`src/rtl/ext_sram_pkg.sv`:
```
// rtl/ext_sram_pkg.sv - shared types and constants for the external SRAM controller
package ext_sram_pkg;

   localparam int XLEN           = 32;
   localparam int XLEN_BYTES     = XLEN / 8;
   localparam int SRAM_DATA_BITS = 16;

   localparam logic HALF_LO = 1'b0;
   localparam logic HALF_HI = 1'b1;

   typedef enum logic [1:0] {
      IDLE,
      LO,
      HI,
      ACK
   } state_e;

endpackage

```
`src/rtl/ext_sram_controller.sv`:
```
// rtl/ext_sram_controller.sv - 32-bit word port to 16-bit async SRAM bridge with wait states
// Each word access becomes up to two half-word strobes; writes skip halves with no byte enables.
module ext_sram_controller
   import ext_sram_pkg::*;
#(
   parameter int WAIT_CYCLES    = 2,
   parameter int MEM_ADDR_BITS  = 16,
   parameter int SRAM_ADDR_BITS = MEM_ADDR_BITS + 1
) (
   input  logic                      clk,
   input  logic                      reset_n,
   input  logic                      sync_reset,
   input  logic [MEM_ADDR_BITS-1:0]  mem_addr,
   input  logic                      mem_read_en,
   input  logic                      mem_write_en,
   input  logic [XLEN_BYTES-1:0]     mem_byte_enable,
   input  logic [XLEN-1:0]           mem_write_data,
   output logic                      mem_ack,
   output logic [XLEN-1:0]           mem_read_data,
   output logic [SRAM_ADDR_BITS-1:0] sram_addr,
   input  logic [SRAM_DATA_BITS-1:0] sram_dq_in,
   output logic [SRAM_DATA_BITS-1:0] sram_dq_out,
   output logic                      sram_dq_oe,
   output logic                      sram_ce_n,
   output logic                      sram_oe_n,
   output logic                      sram_we_n,
   output logic                      sram_lb_n,
   output logic                      sram_ub_n
);

   localparam int              CW       = $clog2(WAIT_CYCLES + 1);
   localparam logic [CW-1:0]   CNT_LOAD = CW'(WAIT_CYCLES);

   state_e                     state_q, state_d;
   logic [CW-1:0]              cnt_q, cnt_d;
   logic [MEM_ADDR_BITS-1:0]   addr_q, addr_d;
   logic [XLEN-1:0]            wdata_q, wdata_d;
   logic [XLEN_BYTES-1:0]      be_q, be_d;
   logic                       write_q, write_d;
   logic [SRAM_DATA_BITS-1:0]  lo_cap_q, lo_cap_d;
   logic [XLEN-1:0]            rdata_q, rdata_d;

   logic                       last_cycle;
   logic                       active;
   logic                       half;

   always_comb begin
      state_d    = state_q;
      cnt_d      = cnt_q;
      addr_d     = addr_q;
      wdata_d    = wdata_q;
      be_d       = be_q;
      write_d    = write_q;
      lo_cap_d   = lo_cap_q;
      rdata_d    = rdata_q;
      last_cycle = (cnt_q == '0);

      case (state_q)
         IDLE: begin
            if (mem_write_en) begin
               addr_d  = mem_addr;
               wdata_d = mem_write_data;
               be_d    = mem_byte_enable;
               write_d = 1'b1;
               cnt_d   = CNT_LOAD;
               if (|mem_byte_enable[1:0])      state_d = LO;
               else if (|mem_byte_enable[3:2]) state_d = HI;
               else                            state_d = ACK;
            end else if (mem_read_en) begin
               addr_d  = mem_addr;
               write_d = 1'b0;
               cnt_d   = CNT_LOAD;
               state_d = LO;
            end
         end
         LO: begin
            if (last_cycle) begin
               if (!write_q) lo_cap_d = sram_dq_in;
               cnt_d   = CNT_LOAD;
               state_d = (!write_q || (|be_q[3:2])) ? HI : ACK;
            end else begin
               cnt_d = cnt_q - 1'b1;
            end
         end
         HI: begin
            if (last_cycle) begin
               // Read data is published only when the whole word is in, so it holds between acks.
               if (!write_q) rdata_d = {sram_dq_in, lo_cap_q};
               state_d = ACK;
            end else begin
               cnt_d = cnt_q - 1'b1;
            end
         end
         ACK:     state_d = IDLE;
         default: state_d = IDLE;
      endcase
   end

   always_ff @(posedge clk or negedge reset_n) begin
      if (!reset_n) begin
         state_q  <= IDLE;
         cnt_q    <= '0;
         addr_q   <= '0;
         wdata_q  <= '0;
         be_q     <= '0;
         write_q  <= 1'b0;
         lo_cap_q <= '0;
         rdata_q  <= '0;
      end else if (sync_reset) begin
         state_q  <= IDLE;
         cnt_q    <= '0;
         addr_q   <= '0;
         wdata_q  <= '0;
         be_q     <= '0;
         write_q  <= 1'b0;
         lo_cap_q <= '0;
         rdata_q  <= '0;
      end else begin
         state_q  <= state_d;
         cnt_q    <= cnt_d;
         addr_q   <= addr_d;
         wdata_q  <= wdata_d;
         be_q     <= be_d;
         write_q  <= write_d;
         lo_cap_q <= lo_cap_d;
         rdata_q  <= rdata_d;
      end
   end

   // Strobes decode straight from state so an async reset drops them without waiting for a clock.
   always_comb begin
      active        = (state_q == LO) || (state_q == HI);
      half          = (state_q == HI) ? HALF_HI : HALF_LO;
      mem_ack       = (state_q == ACK);
      mem_read_data = rdata_q;
      sram_addr     = SRAM_ADDR_BITS'({addr_q, half});
      sram_ce_n     = !active;
      sram_oe_n     = !(active && !write_q);
      sram_we_n     = !(active && write_q && !last_cycle);
      sram_dq_oe    = active && write_q;
      sram_dq_out   = '0;
      sram_lb_n     = 1'b1;
      sram_ub_n     = 1'b1;
      if (sram_dq_oe) begin
         sram_dq_out = half ? wdata_q[XLEN-1:SRAM_DATA_BITS] : wdata_q[SRAM_DATA_BITS-1:0];
      end
      if (active && !write_q) begin
         sram_lb_n = 1'b0;
         sram_ub_n = 1'b0;
      end else if (active) begin
         sram_lb_n = half ? !be_q[2] : !be_q[0];
         sram_ub_n = half ? !be_q[3] : !be_q[1];
      end
   end

   assert property (@(posedge clk) disable iff (!reset_n || sync_reset)
      !(mem_read_en && mem_write_en));
   assert property (@(posedge clk) disable iff (!reset_n || sync_reset)
      (mem_read_en || mem_write_en) |-> (state_q == IDLE));

endmodule

```
`config.mk`:
```
export PLATFORM = asap7
export DESIGN_NAME = ext_sram_controller
export DESIGN_NICKNAME = d
export VERILOG_FILES = /design/src/rtl/ext_sram_pkg.sv /design/src/rtl/ext_sram_controller.sv
export SDC_FILE = /design/constraint.sdc
export NUM_CORES = 1
export LEC_CHECK = 0
export ABC_AREA = 1
export BUFFER_PORTS_ARGS = -buffer_cell BUFx2_ASAP7_75t_R
export CAP_MARGIN = 25
export CORE_ASPECT_RATIO = 0.8
export CORE_MARGIN = 1
export CORE_UTILIZATION = 40
export CORNER = BC
export CTS_CLUSTER_DIAMETER = 8
export CTS_CLUSTER_SIZE = 16
export DETAILED_ROUTE_END_ITERATION = 10
export HOLD_SLACK_MARGIN = 15.0
export PLACE_DENSITY_LB_ADDON = 0.1
export REMOVE_ABC_BUFFERS = 1
export SETUP_SLACK_MARGIN = 10.0
export SYNTH_ARGS = -nofsm -noshare
export SYNTH_HDL_FRONTEND = slang
export SYNTH_SLANG_ARGS = --single-unit
```
`constraint.sdc`:
```
# times in ps, capacitances in fF
create_clock -name clk -period 460 [get_ports clk]
set_input_delay 23 -clock clk [delete_from_list [all_inputs] [get_ports clk]]
set_output_delay 23 -clock clk [all_outputs]
set_load 3 [all_outputs]
```
==> key figures, run 1 <==
CTS
  • H-tree levels: 3
  • Skew-Pair Late Insertion Delay: 51 ps
  • Clk slew on worst S/H paths: between 20 and 25 ps
  • Clock Tree Buf Depth: 2
  • CTS buffer count: 9
  • Root Buffer: BUFx4
  • Clock sinks: about 110
  • CTS tree: done

Worst setup path
  • Crit path buf inv count: 2
  • Crit path kind: flip-flop to primary output
  • CP arrival: roughly 310 ps
  • Critical path required time: roughly 440 ps
  • CP max-delay cell: DFFASRHQNx1
  • Critical path's most frequent cell: NOR2x2
  • Max incr delay on CP: slightly below 80 ps
  • Crit start category: flip-flop
  • CP Max Fanout: 39
  • CP top delay family: simple AND/OR/NAND/NOR gates
  • Critical path cell sequence: INVx8 -> NOR2x2 -> NOR2x2 -> NOR2x2 -> AND2x2 -> BUFx2
  • Crit path capture type: primary output

Routing
  • DR vias: approximately 6,600
  • M2 WL: around 740 µm
  • DR WL/cell: 1.64 µm
  • Post-route DRC: 0
  • DR WL M4: around 160 µm
  • DRT Pass-1 Iters: 3
  • M3 Wirelength: between 800 and 900 µm
  • Vias per std cell: 5.79
  • Final wirelength: ~1900 µm
  • Post-route ant nets: 0
  • Drt first-iter violations: 109

Min path
  • Hold Crit Class: input pin to asynchronous set/reset pin

Power and ir drop
  • Power Density: between 10,000 and 15,000 nW/µm²
  • Peak supply drop: 4.68 mV
  • Design Power: around 1.2 mW
  • LEAKAGE: around 54 nW

Floorplanning
  • I/O pin total: approximately 150
  • Die footprint: 267 µm²
  • Die Wd: about 18 µm
  • Row cnt: 47
  • Height of the die: ~15 µm
  • Initial core utilization: 0.406
  • Core region area: 203 µm²

GRT
  • Congestion Overflow GR: 0
  • Vias in the first global route: 6,325
  • Overall Global Routing Usage: 0.0865
  • First-pass GRT wire length: between 3000 and 4000 µm
  • Largest net degree at the start of global routing: a little over 40

Placement
  • Final GP Congestion: approximately 0.55
  • DPL Wire Length: between 1000 and 1500 µm
  • # port buffers: ~140

Final layout
  • Nets: around 1,100
  • N_diodes: 0
  • Synthesis-to-layout area growth: 40.5%
  • Share of cells above drive strength 1: 0.442
  • Fill count: around 1,100
  • Final core utilization: 0.570

Logic synthesis
  • #FFs+latches synth: ~110
  • Simple-Gate Fraction of Synth Area: 0.235
  • Post-synthesis compound-gate area fraction: 0.167
  • Synthesized area: between 80 and 90 µm²
  • Sequential cell area fraction in the yosys report: 0.484
  • Synth area leader: DFFASRHQNx1
  • Cell count after synthesis: between 500 and 600
  • Largest cells by area after synthesis: DFFASRHQNx1, INVx1, NAND2x1
  • Yosys warnings: 1
  • Yosys cell types: 28
  • Post-synth top flop: DFFASRHQNx1
  • Syn avg cell area: between 0.1 and 0.15 µm²
  • Largest family of logic cells by synthesized area: simple AND/OR/NAND/NOR gates
  • Post-synthesis xor/xnor area fraction: 0.00195
  • Post-synth top area share: 0.484
  • Adder-cell share of the synthesized area: 0
  • Synth async-reset ratio: 1.00

Flow run
  • Total of max-cap violations: 0

Status
  • Status: completed

Timing
  • FMAX: between 2000 and 3000 MHz
  • Relative slew slack: 0.410
  • Layout Skew: 4.17 ps
  • RSZ-0062 raised after global routing: false
  • Minimum hold slack: 17.9 ps
  • Final Hold Vio Count: 0
  • Tightest Pin Transition: between 150 and 200 ps
  • Setup TNS: 0 ps
  • Min Tclk post-route: around 340 ps
  • Final worst path period share: 0.733
  • Setup violations, final: 0
  • Max-slew violation count: 0
==> kinds of logic (layout without fill, tap and decap cells) <==
family / after synthesis / after routing
DFF: 105 / 105
AOI/OAI and AO/OA: 120 / 120
xor gates and xnor gates: 1 / 1
buffers and inverters: 162 / 517
other: 1 / 105
and+or+nand+nor: 194 / 194
==> layout by cell type (no fill, tap or decap), types with 2 or more instances in the layout <==
master       count
BUFx4            9
OAI22x1         36
NOR2x2           7
INVx1          124
NAND2x1         62
AOI21x1          6
BUFx2          368
AO21x1          43
OR2x2            2
NAND2x2         21
TIEHIx1        105
DFFASRHQNx1    105
INVx2            3
NAND3x1          2
OAI21x1         33
AND2x2          34
BUFx3            3
INVx3            2
OR4x1           16
NOR2x1          46
NOR3x1           2
OA21x2           2
==> synth_stat cells (6+ instances only) <==
library cell and n:
NOR2x1 46, OAI22x1 36, NAND2x2 21, AO21x1 43, INVx1 124, DFFASRHQNx1 105
AND2x2 34, AOI21x1 6, OAI21x1 33, NOR2x2 7, BUFx2 12, NAND2x1 62
BUFx3 13, OR4x1 16
==> stage by stage <==
step | cells | area [µm²] | setup slack, ps
after floorplan | 654 | 83.5 | 131
after global placement | 896 | 97.1 | 160
after detailed placement | 897 | 97.4 | 153
after CTS | 1097 | 113 | 118
after global routing | 1136 | 116 | 107
final | 1136 | 116 | 123
==> final timing paths <==
check | startpoint | endpoint | slack [ps] | cells after the start
min in group clk | mem_addr[9] | addr_q[9]$_DFFE_PN0P_ | 19 | 5
min reg2reg | lo_cap_q[6]$_DFFE_PN0P_ | lo_cap_q[6]$_DFFE_PN0P_ | 38 | 1
max | state_q[0]$_DFFE_PN0P_ | sram_dq_out[0] | 123 | 6
max in group asynchronous | reset_n | wdata_q[8]$_DFFE_PN0P_ | 363 | 6
max reg2reg | state_q[0]$_DFFE_PN0P_ | mem_read_data[0]$_DFFE_PN0P_ | 153 | 6
min | reset_n | mem_read_data[29]$_DFFE_PN0P_ | 18 | 5
==> per-layer routing <==
| layer | GRT usage | share of wire |
|---|---|---|
| M3 | 0.168 | 0.48 |
| M6 | 0 | 0 |
| M2 | 0.196 | 0.39 |
| M4 | 0.0341 | 0.086 |
| M7 | 0 | 0 |
| M5 | 0.0267 | 0.041 |
==> state kept, by name, summed over array words and instances, names as in the netlist <==
register       cells
mem_read_data     32
state_q            2
wdata_q           32
addr_q            16
lo_cap_q          16
be_q               4
cnt_q              2
write_q            1
==> where the power goes <==
group	internal [mW]	leakage [nW]	total, mW	switching [mW]
clock	0.0812	1.35	0.197	0.115
sequential	0.336	10.9	0.399	0.0629
combinational	0.233	42.1	0.585	0.352
==> layout make-up <==
type / count / area [µm²] / share of cell area
clock buffer: 13 / 1.47 / 0.0127
clock inverter: 3 / 0.262 / 0.00227
inverter: 129 / 5.82 / 0.0503
multi-input combinational: 315 / 33.3 / 0.288
sequential: 105 / 39.8 / 0.344
tap: 94 / 2.74 / 0.0237
tie: 105 / 4.59 / 0.0397
timing repair buffer: 372 / 27.7 / 0.239
==> worst reg2reg max path, stage by stage (launching register included) <==
cell and delay, ps:
DFFASRHQNx1 79, INVx8 16, NOR2x2 53, NAND2x2 59, NOR2x2 60, NAND2x1 29, NAND2x1 8
==> timing repair <==
item	CTS	global route
gates resized for setup	0	0
setup buffers	0	0
hold buffers	184	38
endpoints found under the hold margin	118	29
Power figures use the tool's default switching activity.
==> inputs of run 2 (changes only) <==
Clock period 460 ps to 350 ps, I/O delays scaled along.
==> run 2 against run 1 <==
  * Clock skew down 0.85 ps
  * Utilization up 0.90 points
  * Clock power is 37% higher
  * First-iteration DRC count is 22% higher
  * Die area did not move
  * Global-route usage is 0.22 points lower
  * Largest power group unchanged
  * Sequential power rose by 32%
  * Clock-buffer cell count stayed put
==> key figures, run 2 (synthesis gave the netlist of run 1 again) <==
Timing
  • Tightest Pin Transition: 203 ps (+14.3 ps)
  • Max-slew violation count: 0 (unchanged)
  • RSZ-0062 raised after global routing: false
  • Setup TNS: 0 ps (unchanged)
  • Final Hold Vio Count: 0 (unchanged)
  • Final worst path period share: 0.868
  • FMAX: between 3000 and 4000 MHz
  • Relative slew slack: 0.365 (-0.0448)
  • Min Tclk post-route: between 300 and 400 ps
  • Setup ws final: 46.1 ps (-76.7 ps)
  • Layout Skew: 3.32 ps (-0.848 ps)
  • Setup violations, final: 0 (unchanged)

Min path
  • Hold Crit Class: input pin to flip-flop
  • Hold Path End: lo_cap_q[5]$_DFFE_PN0P_
  • Worst Hold Depth: 6
  • Hold path startpoint: sram_dq_in[5]

Floorplanning
  • Initial core utilization: 0.406 (unchanged)
  • Height of the die: 14.8 µm (unchanged)
  • I/O pin total: 145 (unchanged)
  • Die Wd: 18.0 µm (unchanged)
  • Core region area: 203 µm² (unchanged)
  • Die footprint: 267 µm² (unchanged)
  • Row cnt: 47 (unchanged)

CTS
  • CTS tree: done
  • Clk slew on worst S/H paths: 22 ps (about the same)
  • Clock sinks: 105 (unchanged)
  • Setup bufs post-CTS: 0 (unchanged)
  • H-tree levels: 3 (unchanged)
  • Skew-Pair Late Insertion Delay: 50 ps (about the same)
  • Root Buffer: BUFx4
  • Clock Tree Buf Depth: 2 (unchanged)
  • CTS buffer count: 9 (unchanged)

Power and ir drop
  • Design Power: 1.57 mW (+33%)
  • LEAKAGE: 55.6 nW (+2.1%)
  • Power Density: 13,300 nW/µm² (+30%)
  • Peak supply drop: 4.46 mV (-4.7%)

Routing
  • Vias per std cell: 5.74 (-0.85%)
  • DRT Pass-1 Iters: 4 (+1)
  • Post-route DRC: 0 (unchanged)
  • DR vias: 6,687 (+1.6%)
  • Post-route ant nets: 0 (unchanged)
  • Final wirelength: 1890 µm (+1.4%)
  • Drt first-iter violations: 133 (+22%)
  • DR WL/cell: 1.62 µm (-0.99%)

Placement
  • DPL Wire Length: 1190 µm (-1.5%)
  • Place WS: 78.7 ps (-73.9 ps)
  • # port buffers: 144 (unchanged)
  • Post-placement cell area: 97.5 µm² (about the same)
  • Final GP Congestion: 0.554 (+0.62%)

Final layout
  • Commonest non-fill, non-tap cells in the layout: BUFx2, INVx1, DFFASRHQNx1, TIEHIx1, NAND2x1
  • Share of cells above drive strength 1: 0.457 (+0.0146)
  • Synthesis-to-layout area growth: 42.7%
  • Final Instance Area: 117 µm² (+1.6%)
  • N_diodes: 0 (unchanged)
  • Commonest non-fill, non-tap cell in the layout: BUFx2
  • Fill count: 1,130 (+1.1%)
  • Nets: 1,138 (+2.5%)

GRT
  • Largest net degree at the start of global routing: 45 (+9.8%)
  • Overall Global Routing Usage: 0.0843 (-0.00219)
  • Congestion Overflow GR: 0 (unchanged)
  • First-pass GRT wire length: 2940 µm (-3.0%)
  • Vias in the first global route: 6,229 (-1.5%)

Worst setup path
  • Critical path cell sequence: INVx8 -> NOR2x2 -> NOR2x2 -> NOR2x2 -> AND2x2 -> BUFx2
  • CP Max Fanout: 21 (-46%)
  • Max incr delay on CP: 79 ps (about the same)
  • Crit start category: flip-flop
  • Crit path kind: flip-flop to primary output
  • Critical path required time: 333 ps (-104 ps)
  • Critical path's most frequent cell: NOR2x2
  • CP arrival: 286 ps (-28 ps)
  • Crit path capture type: primary output
  • RR Endpoint: mem_read_data[12]$_DFFE_PN0P_
  • CP max-delay cell: DFFASRHQNx1
  • Critical R2R Launch: state_q[0]$_DFFE_PN0P_
  • Reg2reg path depth: 6 (unchanged)
  • Reg2reg setup slack: 73 ps (-80 ps)

Flow run
  • Total of max-cap violations: 0 (unchanged)

Status
  • Status: completed
## run 2: cell types whose count changed in the layout (fill, tap and decap cells not counted), sizes merged
cell | before | now
BUF | 385 | 413
## run 2: final cells by class
type	instances	area [µm²]	share of cell area
Timing Repair Buffer	400	29.4	0.250
Clock inverter	3	0.262	0.00223
Tap cell	94	2.74	0.0233
Multi-Input combinational cell	315	33.3	0.283
Inverter	129	5.82	0.0495
Sequential cell	105	39.8	0.339
Tie cell	105	4.59	0.0391
Clock buffer	13	1.57	0.0134
## run 2: worst max path at each step
stage	from	to	slack [ps]
global placement	state_q[0]$_DFFE_PN0P_	mem_read_data[9]$_DFFE_PN0P_	84
finish	state_q[0]$_DFFE_PN0P_	sram_dq_out[5]	46
detailed placement	state_q[0]$_DFFE_PN0P_	mem_read_data[12]$_DFFE_PN0P_	79
CTS	state_q[0]$_DFFE_PN0P_	sram_dq_out[12]	45
floorplan	state_q[0]$_DFFE_PN0P_	mem_read_data[10]$_DFFE_PN0P_	21
global route	state_q[0]$_DFFE_PN0P_	sram_dq_out[13]	32
## run 2: critical path, delay by kind of cell, from the launching register on
kind | cells | cell delay (ps)
flip-flops | 1 | 79
buffers and inverters | 2 | 29
AND/OR/NAND/NOR | 4 | 121
## run 2: what timing repair did
action / 4_1_cts / 5_1_grt
gates resized for setup: 0 / 0
hold buffers: 186 / 62
hold endpoints to repair: 131 / 76
## run 2: layer usage
layer,routed length [µm],track usage
M2,751,0.197
M3,901,0.162
M4,162,0.0302
M5,74,0.0258
M6,0,0
M7,0,0
## run 2: report_power, final
part / switching (mW) / internal [mW] / leakage (nW)
clock network: 0.153 / 0.116 / 1.46
registers: 0.0834 / 0.442 / 10.9
logic: 0.466 / 0.305 / 43.2
total: 0.702 / 0.863 / 55.6
## run 2: metrics by stage
stage | cells | hold slack [ps] | utilization
after floorplan | 654 | 0.597 | -
after global placement | 900 | 29.5 | 0.481
after detailed placement | 900 | 29.7 | 0.481
after CTS | 1102 | -12.6 | 0.557
after global routing | 1164 | 15.5 | 0.579
final | 1164 | 16.6 | 0.579
==> inputs of run 3 (changes only) <==
==> constraint.sdc (replaced) <==
# times in ps, capacitances in fF
create_clock -name clk -period 350 [get_ports clk]
set_input_delay 17.5 -clock clk [delete_from_list [all_inputs] [get_ports clk]]
set_output_delay 17.5 -clock clk [all_outputs]
set_load 2 [all_outputs]
==> run 3 against run 2 <==
  * Via count up 0.15%
  * Setup slack better by 1.9 ps
  * Critical path depth up 1
  * Non-clock buffer count down 1
  * Clock skew up 0.21 ps
  * Global-route usage about the same
  * Sequential share of layout area about the same
  * Clock-buffer cell count down 2
  * Utilization about the same
  * Cell count about the same
  * Hold slack worse by 1.0 ps
==> key figures, run 3 (synthesis gave the netlist of run 1 again) <==
Timing
  • Tightest Pin Transition: 194 ps (-9.32 ps)
  • Final Hold Vio Count: 0 (unchanged)
  • FMAX: 3310 MHz (+0.62%)
  • Setup violations, final: 0 (unchanged)
  • Min Tclk post-route: 302 ps (-1.86 ps)
  • Setup ws final: 47.9 ps (+1.86 ps)
  • Final worst path period share: 0.863 (-0.00532)
  • Setup TNS: 0 ps (unchanged)
  • RSZ-0062 raised after global routing: false
  • Max-slew violation count: 0 (unchanged)
  • Relative slew slack: 0.394 (+0.0291)
  • Layout Skew: 3.53 ps (+0.208 ps)

Floorplanning
  • Core region area: 203 µm² (unchanged)
  • Height of the die: 14.8 µm (unchanged)
  • Die footprint: 267 µm² (unchanged)
  • Initial core utilization: 0.406 (unchanged)
  • I/O pin total: 145 (unchanged)
  • Row cnt: 47 (unchanged)
  • Die Wd: 18.0 µm (unchanged)

Routing
  • Uppermost layer routed: M5
  • M2 WL: 737 µm (-1.9%)
  • DR WL/cell: 1.60 µm (-1.3%)
  • Post-route DRC: 0 (unchanged)
  • DRT Pass-1 Iters: 2 (-2)
  • Drt first-iter violations: 104 (-22%)
  • Vias per std cell: 5.76 (+0.24%)
  • DR vias: 6,697 (+0.15%)
  • Final wirelength: 1860 µm (-1.4%)
  • Post-route ant nets: 0 (unchanged)
  • DR WL M4: 150 µm (-7.4%)
  • M3 Wirelength: 895 µm (-0.67%)

Worst setup path
  • Crit path buf inv count: 3 (+1)
  • Reg2reg path depth: 6 (unchanged)
  • Crit path capture type: primary output
  • Reg2reg setup slack: 76 ps (+3 ps)
  • CP Max Fanout: 21 (unchanged)
  • Critical path cell sequence: INVx8 -> NOR2x2 -> BUFx3 -> NOR2x1 -> AO21x1 -> AND2x2 -> BUFx2
  • Critical R2R Launch: state_q[0]$_DFFE_PN0P_
  • Crit start category: flip-flop
  • WP depth: 7 (+1)
  • CP top delay family: flip-flops
  • Crit path kind: flip-flop to primary output
  • Critical path required time: 333 ps (about the same)
  • Worst setup path start: state_q[0]$_DFFE_PN0P_
  • Max incr delay on CP: 79 ps (about the same)
  • CP endpoint: sram_dq_out[2]
  • CP arrival: 285 ps (-2 ps)
  • RR Endpoint: mem_read_data[12]$_DFFE_PN0P_
  • CP max-delay cell: DFFASRHQNx1

Placement
  • # port buffers: 144 (unchanged)
  • Place WS: 78.9 ps (+0.163 ps)
  • Final GP Congestion: 0.553 (about the same)
  • Placed insts: 900 (unchanged)
  • DPL Wire Length: 1210 µm (+0.94%)

Final layout
  • Post-route insts no fill: 1,163 (-0.086%)
  • Commonest non-fill, non-tap cells in the layout: BUFx2, INVx1, DFFASRHQNx1, TIEHIx1, NAND2x1
  • Register Area: 39.8 µm² (unchanged)
  • Multi-input gate area: 33.3 µm² (unchanged)
  • Final core utilization: 0.579 (about the same)
  • Nets: 1,137 (-0.088%)
  • Share of cells above drive strength 1: 0.457 (-0.000508)
  • Fill count: 1,144 (+1.2%)
  • N_diodes: 0 (unchanged)
  • Synthesis-to-layout area growth: 42.7% (about the same)
  • Commonest non-fill, non-tap cell in the layout: BUFx2

CTS
  • CTS tree: done
  • Clk slew on worst S/H paths: 23 ps (about the same)
  • Skew-Pair Late Insertion Delay: 50 ps (about the same)
  • Clock sinks: 105 (unchanged)
  • Root Buffer: BUFx4
  • H-tree levels: 3 (unchanged)
  • Clock Tree Buf Depth: 2 (unchanged)
  • PostCTS Resize Cnt: 0 (unchanged)
  • CTS buffer count: 9 (unchanged)

Power and ir drop
  • LEAKAGE: 55.6 nW (about the same)
  • Power Density: 13,100 nW/µm² (-1.9%)
  • Peak supply drop: 4.87 mV (+9.3%)
  • Design Power: 1.54 mW (-1.9%)

Status
  • Status: completed

GRT
  • Vias in the first global route: 6,402 (+2.8%)
  • Largest net degree at the start of global routing: 50 (+11%)
  • First-pass GRT wire length: 2980 µm (+1.1%)
  • Overall Global Routing Usage: 0.0844 (about the same)
  • Congestion Overflow GR: 0 (unchanged)

Flow run
  • Total of max-cap violations: 0 (unchanged)

Min path
  • Hold Crit Class: input pin to asynchronous set/reset pin
==> run 3: cell count changes in the layout (fill, tap and decap cells not counted), sizes merged <==
cell and delta:
BUF -3, INV +2
==> run 3: layout make-up <==
type | instances | area share
inverters | 129 | 0.0495
tie cells | 105 | 0.0391
multi-input cells | 315 | 0.283
flip-flops and latches | 105 | 0.339
clock inverters | 5 | 0.00373
well taps | 94 | 0.0233
clock buffers | 11 | 0.0113
repair buffers | 399 | 0.251
==> run 3: how the worst min path moves through the flow <==
stage,startpoint,to,slack [ps]
after floorplan,reset_n,addr_q[0]$_DFFE_PN0P_,0.6
after global placement,mem_write_data[3],wdata_q[3]$_DFFE_PN0P_,29
after detailed placement,mem_write_data[21],wdata_q[21]$_DFFE_PN0P_,30
after CTS,mem_addr[2],addr_q[2]$_DFFE_PN0P_,-12
after global routing,sram_dq_in[8],mem_read_data[24]$_DFFE_PN0P_,15
final,reset_n,mem_read_data[19]$_DFFE_PN0P_,16
==> run 3: repair_timing <==
| item | CTS | global route |
|---|---|---|
| hold buffers | 186 | 61 |
| setup buffers | 0 | 0 |
| hold endpoints to repair | 136 | 81 |
==> run 3: per-layer routing <==
layer | vias up | track usage
M6 | 0 | 0
M7 | - | 0
M1 | 2640 | -
M2 | 3642 | 0.195
M4 | 89 | 0.0305
M5 | 0 | 0.0275
M3 | 326 | 0.162
==> run 3: per-stage QoR <==
stage	hold slack, ps	instance area, µm²
final	15.6	117
after floorplan	0.597	83.5
after global routing	15.3	117
after CTS	-12.4	113
after global placement	29.4	97.6
after detailed placement	29.7	97.6
==> run 3: power breakdown <==
group          leakage (nW)  switching [mW]  total [mW]  internal [mW]
Sequential             10.9          0.0832       0.525          0.442
Combinational          43.3           0.444       0.749          0.305
Clock                  1.39           0.157       0.261          0.104
Total                  55.6           0.685        1.54          0.851
==> run 3: tightest hold or removal path, delay by kind of cell <==
family | cells | cell delay (ps)
buf+inv | 4 | 71
